===== src/rtl/nn_fixed_pkg.sv =====
// Shared Q8.24 fixed-point constants, lane type and saturating narrow helper.
package nn_fixed_pkg;

    localparam int unsigned WIDTH = 32;
    localparam int unsigned FRAC  = 24;

    localparam logic [31:0] Q_ONE = 32'h0100_0000;
    localparam logic [31:0] Q_MAX = 32'h7FFF_FFFF;
    localparam logic [31:0] Q_MIN = 32'h8000_0000;

    typedef logic signed [31:0] q824_t;

    // Clamp a wide signed value into a signed field of the given width.
    function automatic q824_t sat_narrow(input logic signed [63:0] full,
                                         input int unsigned       width);
        logic signed [63:0] hi;
        logic signed [63:0] lo;
        hi = (64'sd1 <<< (width - 1)) - 64'sd1;
        lo = -(64'sd1 <<< (width - 1));
        if (full > hi) begin
            return q824_t'(hi[31:0]);
        end else if (full < lo) begin
            return q824_t'(lo[31:0]);
        end
        return q824_t'(full[31:0]);
    endfunction

endpackage


===== src/rtl/reduce_add_stage.sv =====
// One registered level of the adder tree: sums adjacent pairs with one bit of growth.
module reduce_add_stage #(
    parameter int unsigned N_IN = 2,
    parameter int unsigned IN_W = 32
) (
    input  logic                            clk,
    input  logic                            rst,
    input  logic                            en,
    input  logic                            valid_in,
    input  logic [N_IN*IN_W-1:0]            data_in,
    output logic [(N_IN/2)*(IN_W+1)-1:0]    data_out,
    output logic                            valid_out
);

    localparam int unsigned N_OUT = N_IN / 2;
    localparam int unsigned OUT_W = IN_W + 1;

    logic [N_OUT*OUT_W-1:0] sum_d;
    logic [N_OUT*OUT_W-1:0] sum_q;
    logic                   valid_q;
    logic [IN_W-1:0]        a;
    logic [IN_W-1:0]        b;

    // Sign-extend both operands by one bit so the pair sum is exact.
    always_comb begin
        sum_d = '0;
        a     = '0;
        b     = '0;
        for (int unsigned j = 0; j < N_OUT; j++) begin
            a = data_in[(2*j)*IN_W +: IN_W];
            b = data_in[(2*j+1)*IN_W +: IN_W];
            sum_d[j*OUT_W +: OUT_W] = {a[IN_W-1], a} + {b[IN_W-1], b};
        end
    end

    always_ff @(posedge clk) begin
        if (rst) begin
            valid_q <= 1'b0;
        end else if (en) begin
            valid_q <= valid_in;
        end
    end

    // Data needs no reset: it is qualified by valid_q everywhere downstream.
    always_ff @(posedge clk) begin
        if (en) begin
            sum_q <= sum_d;
        end
    end

    assign data_out  = sum_q;
    assign valid_out = valid_q;

endmodule


===== src/rtl/vec_reduce_sum32.sv =====
// Pipelined signed lane-sum reduction with a global-stall valid/ready pipe.
// REDUCE_SAT_EN: when defined, out_sum saturates on overflow instead of wrapping.
module vec_reduce_sum32
    import nn_fixed_pkg::*;
#(
    parameter int unsigned LANES = 32,
    parameter int unsigned WIDTH = 32,
    parameter int unsigned FRAC  = 24
) (
    input  logic                   clk,
    input  logic                   rst,
    input  logic [LANES*WIDTH-1:0] in_vec,
    input  logic                   in_valid,
    output logic                   in_ready,
    output logic [WIDTH-1:0]       out_sum,
    output logic                   out_valid,
    input  logic                   out_ready,
    output logic                   out_ovf
);

    localparam int unsigned STAGES = $clog2(LANES);
    localparam int unsigned FULL_W = WIDTH + STAGES;

    if (LANES < 2 || (LANES & (LANES - 1)) != 0 || FRAC >= WIDTH) begin : g_bad_cfg
        $error("vec_reduce_sum32: LANES must be a power of two >= 2 and FRAC < WIDTH");
    end

    logic              adv;
    logic [FULL_W-1:0] full_sum;
    logic              full_vld;
    logic              ovf_c;
    logic [WIDTH-1:0]  narrow_c;
    logic [WIDTH-1:0]  out_sum_q;
    logic              out_valid_q;
    logic              out_ovf_q;

    // Whole pipe advances together; a stalled output freezes every stage.
    assign adv      = !out_valid_q || out_ready;
    assign in_ready = adv;

    for (genvar k = 0; k < STAGES; k++) begin : g_stage
        localparam int unsigned N_IN = LANES >> k;
        localparam int unsigned IN_W = WIDTH + k;

        logic [(N_IN/2)*(IN_W+1)-1:0] stage_sum;
        logic                         stage_vld;

        if (k == 0) begin : g_first
            reduce_add_stage #(.N_IN(N_IN), .IN_W(IN_W)) u_stage (
                .clk       (clk),
                .rst       (rst),
                .en        (adv),
                .valid_in  (in_valid),
                .data_in   (in_vec),
                .data_out  (stage_sum),
                .valid_out (stage_vld)
            );
        end else begin : g_rest
            reduce_add_stage #(.N_IN(N_IN), .IN_W(IN_W)) u_stage (
                .clk       (clk),
                .rst       (rst),
                .en        (adv),
                .valid_in  (g_stage[k-1].stage_vld),
                .data_in   (g_stage[k-1].stage_sum),
                .data_out  (stage_sum),
                .valid_out (stage_vld)
            );
        end
    end

    assign full_sum = g_stage[STAGES-1].stage_sum;
    assign full_vld = g_stage[STAGES-1].stage_vld;

    // In range iff all bits from the WIDTH-1 sign position upward agree.
    assign ovf_c = !((&full_sum[FULL_W-1:WIDTH-1]) || !(|full_sum[FULL_W-1:WIDTH-1]));

`ifdef REDUCE_SAT_EN
    assign narrow_c = WIDTH'(sat_narrow(64'($signed(full_sum)), WIDTH));
`else
    assign narrow_c = full_sum[WIDTH-1:0];
`endif

    always_ff @(posedge clk) begin
        if (rst) begin
            out_valid_q <= 1'b0;
            out_sum_q   <= '0;
            out_ovf_q   <= 1'b0;
        end else if (adv) begin
            out_valid_q <= full_vld;
            out_sum_q   <= narrow_c;
            out_ovf_q   <= full_vld && ovf_c;
        end
    end

    assign out_sum   = out_sum_q;
    assign out_valid = out_valid_q;
    assign out_ovf   = out_ovf_q;

endmodule


===== config.mk =====
export PLATFORM = ihp-sg13g2
export DESIGN_NAME = vec_reduce_sum32
export DESIGN_NICKNAME = d
export VERILOG_FILES = /design/src/rtl/nn_fixed_pkg.sv /design/src/rtl/reduce_add_stage.sv /design/src/rtl/vec_reduce_sum32.sv
export SDC_FILE = /design/constraint.sdc
export NUM_CORES = 2
export LEC_CHECK = 0
export BUFFER_PORTS_ARGS = -buffer_cell sg13g2_buf_2
export CAP_MARGIN = 20
export CORE_ASPECT_RATIO = 1.5
export CORE_MARGIN = 17
export CORE_UTILIZATION = 40
export DETAILED_ROUTE_END_ITERATION = 8
export PLACE_DENSITY_LB_ADDON = 0.1
export SKIP_LAST_GASP = 1
export SYNTH_ARGS = -nofsm -noshare
export SYNTH_HDL_FRONTEND = slang
export SYNTH_SLANG_ARGS = --single-unit

===== constraint.sdc =====
create_clock -name clk -period 6.05 [get_ports clk]
set_input_delay 1.21 -clock clk [delete_from_list [all_inputs] [get_ports clk]]
set_output_delay 1.21 -clock clk [all_outputs]
set_load 0.005 [all_outputs]

==> impl_metrics.py <==
metrics = {
    "status": {
        "status": "finished, violations left",
        "violations": "max-fanout violations",
    },
    "placement": {
        "port_buffers": 1062,
        "gp_congestion": 0.544,
        "hpwl_um": 309000,
        "place_area_um2": 171000,
        "pre_cts_slack_ns": 1.08,
        "place_inst": 13304,
    },
    "pwr": {
        "power_switching_mw": 12.0,
        "p_per_area_nw_per_um2": 204,
        "p_total_mw": 36.6,
        "combPwrFrac_pct": 36.2,
        "peakVddDrop_mv": 14.1,
        "switching_share_pct": 32.9,
        "p_seq_share_pct": 44.6,
        "internal_power_mw": 24.5,
        "clkPwrFrac_pct": 19.2,
        "power.leakage_nw": 15500,
    },
    "die": {
        "die_h_um": 825,
        "initial_core_util_pct": 40.3,
        "die_area_um2": 463000,
        "io_pins": 1063,
        "row_count": 208,
        "die_x_um": 561,
        "taps": 0,
        "core_um2": 414000,
    },
    "timing": {
        "slew_viol_final": 0,
        "setup_viol": 0,
        "rsz0062_at_grt": "false",
        "layout_min_cycle_time_ns": 4.41,
        "skew_ns": 0.0204,
        "hold_viol": 0,
        "setup_ws_ns": 1.64,
        "tns_ns": 0,
        "tightest_slew_ns": 0.826,
        "drv_fanout": 1,
        "finalCritPeriodShare_pct": 72.9,
        "slew_headroom_pct": 67.0,
        "fmax_mhz": 227,
    },
    "synth": {
        "syn_avg_cell_area_um2": 12.8,
        "seq_area_frac_synth_pct": 32.0,
        "mappedNetlistArea_um2": 167000,
        "yosys_warnings": 1,
        "ys_ff_latch": 1088,
        "synth.most_common_cell": "buf_1",
        "yosysUniqueCellTypes": 35,
        "netlist.area_leader.share_pct": 32.0,
        "yosys-top-cells-count": "2038 x buf_1, 1464 x xnor2_1, 1374 x nor2_1",
        "synth_top_flop_cell": "dfrbpq_1",
        "synthCells": 12994,
        "yosys.area.top_type": "dfrbpq_1",
        "synthTopCellsByArea": "dfrbpq_1 32%, xnor2_1 13%, buf_1 8.9%, o21ai_1 6.6%, a21oi_1 6.5%",
    },
    "clock_tree": {
        "cts_hold_buf": 0,
        "cts_buffers": 185,
        "cts_sinks": 1088,
        "clkLatencyLatePin_ns": 0.45,
        "cts_resized": 0,
        "htree_num_levels": 5,
        "postCtsSetupRepairBufs": 0,
        "cts_tree": "done",
        "clockBufferDepth": 4,
        "clkTransAtPathRegs_ns": 0.03,
        "cts_root_buffer": "buf_16",
    },
    "finish": {
        "nFillCells": 25879,
        "antennaDiodeCount": 0,
        "seqCellArea_um2": 53300,
        "drive_above_1_share_pct": 9.58,
        "final_cells": 13497,
        "stdcell_area_um2": 179000,
        "area_growth_pct": 7.48,
        "multi_input_comb_area_um2": 94900,
        "nets": 14519,
    },
    "setup_path": {
        "slowest_delay_ns": 0.54,
        "critical_path.top_delay_family": "simple AND/OR/NAND/NOR gates",
        "critPathKind": "in -> reg",
        "crit_path_end_kind": "flip-flop",
        "worstPathArrival_ns": 4.73,
        "worstPathRequired_ns": 6.37,
        "path_cells": "buf_2 > nand3_1 > a221oi_1 > nand2b_1 > a221oi_1 > nor3_1 > nor4_1 > nor4_1 > nor4_1 > or3_1 > a221oi_1 > o21ai_1 > nand4_1 > nand4_1 > a221oi_1 > or3_1 > o21ai_1 > xnor2_1 > o21ai_1",
        "critPathMostFrequentCell": "a221oi_1",
        "critical_path.max_fanout": 6,
        "crit_path_top_delay_cell": "nor4_1",
        "crit_buf_inv": 1,
        "startpoint_type": "input port",
    },
    "grt": {
        "grt_pass1_vias": 77266,
        "antenna_found_initial": 8,
        "grt_max_degree": 17,
        "grt-ovfl-total": 0,
        "grt_usage_pct": 9.79,
        "grt_pass1_wl_um": 543000,
    },
    "drt": {
        "drt_wl_total_um": 366000,
        "drtIter0Drc": 4371,
        "routed_via_density": 5.90,
        "post_drt_wl_per_cell_um": 27.1,
        "vias": 79697,
        "drc_errors": 0,
        "drt-pass1-iter-count": 7,
        "ant_nets": 0,
    },
    "hold_path": {
        "hp-class": "reg -> reg",
    },
    "run": {
        "max-cap-violations": 0,
    },
}
-- cell type report --
class | instances | share of cell area (%)
repair buffers | 1435 | 6.89
inverters | 378 | 1.15
tie cells | 1088 | 4.40
multi-input cells | 9315 | 52.9
clock buffers | 193 | 4.88
flip-flops and latches | 1088 | 29.7
-- final timing paths --
kind / cells past startpoint / slack [ns] / endpoint / start
min: 2 / 0.28 / g_stage[4].g_rest.u_stage.data_out[25] / g_stage[4].g_rest.u_stage.data_out[25]
min reg2reg: 2 / 0.28 / g_stage[4].g_rest.u_stage.data_out[25] / g_stage[4].g_rest.u_stage.data_out[25]
max: 19 / 1.64 / g_stage[0].g_first.u_stage.data_out[295] / in_vec[544]
max reg2reg: 18 / 2.40 / g_stage[1].g_rest.u_stage.data_out[236] / g_stage[0].g_first.u_stage.data_out[429]
-- power groups by stage --
stage | Sequential [mW] | Combinational (mW) | Clock, mW
global placement | 16.4 | 13.1 | 0
CTS | 16.4 | 13.5 | 7.16
detailed placement | 16.5 | 13.3 | 0
floorplan | 14.1 | 12.6 | 0
global route | 16.7 | 15.0 | 7.46
finish | 16.3 | 13.2 | 7.04
-- cell usage in the layout (no fill, tap or decap), drive strengths merged, types with 378 or more instances in the layout --
master	synthesis	routed
a21oi	1196	1196
buf	2212	1628
dfrbpq	1088	1088
inv	378	378
nand2	1234	1234
nor2	1375	1375
o21ai	1209	1209
tiehi	1	1088
xnor2	1464	1464
xor2	515	515
-- worst reg2reg max path, stage by stage, from the launching register on --
cell,delay [ns]
dfrbpq_1,0.20
a22oi_1,0.16
o21ai_1,0.13
a221oi_1,0.46
a21oi_2,0.18
a221oi_1,0.23
and4_1,0.24
nor3_1,0.07
o21ai_1,0.20
a221oi_1,0.14
or4_1,0.24
o21ai_1,0.10
a22oi_1,0.12
or4_1,0.28
a221oi_1,0.19
o21ai_1,0.16
o21ai_1,0.08
xnor2_1,0.23
o21ai_1,0.10
-- routing by layer --
metal   wire length (um)  share of wire (%)  track usage, %
Metal5               197              0.054               0
Metal4             12200                3.3           0.231
Metal3            143000                 39            14.0
Metal2            211000                 58            26.0
-- stage by stage --
step / hold slack (ns) / utilization [%]
finish: 0.282 / 43.3
floorplan: 0.262 / -
global route: 0.293 / 43.3
detailed placement: 0.279 / 41.2
global placement: 0.273 / 41.2
CTS: 0.286 / 43.3
-- registers in the layout, summed over array words and instances, names as in the netlist --
signal                             flops
out_sum                               32
g_stage.g_first.u_stage.data_out     528
g_stage.g_first.u_stage.valid_out      1
g_stage.g_rest.u_stage.valid_out       4
out_ovf                                1
g_stage.g_rest.u_stage.data_out      521
out_valid                              1
-- cell families after synthesis --
| group | share of synthesized area [%] |
|---|---|
| DFF | 32.0 |
| other | 0.00435 |
| AOI/OAI and AO/OA | 17.5 |
| xor gates and xnor gates | 17.2 |
| buffers and inverters | 11.1 |
| and+or+nand+nor | 21.6 |
| muxes | 0.577 |
Note: power is estimated with default switching activity, not from simulation.
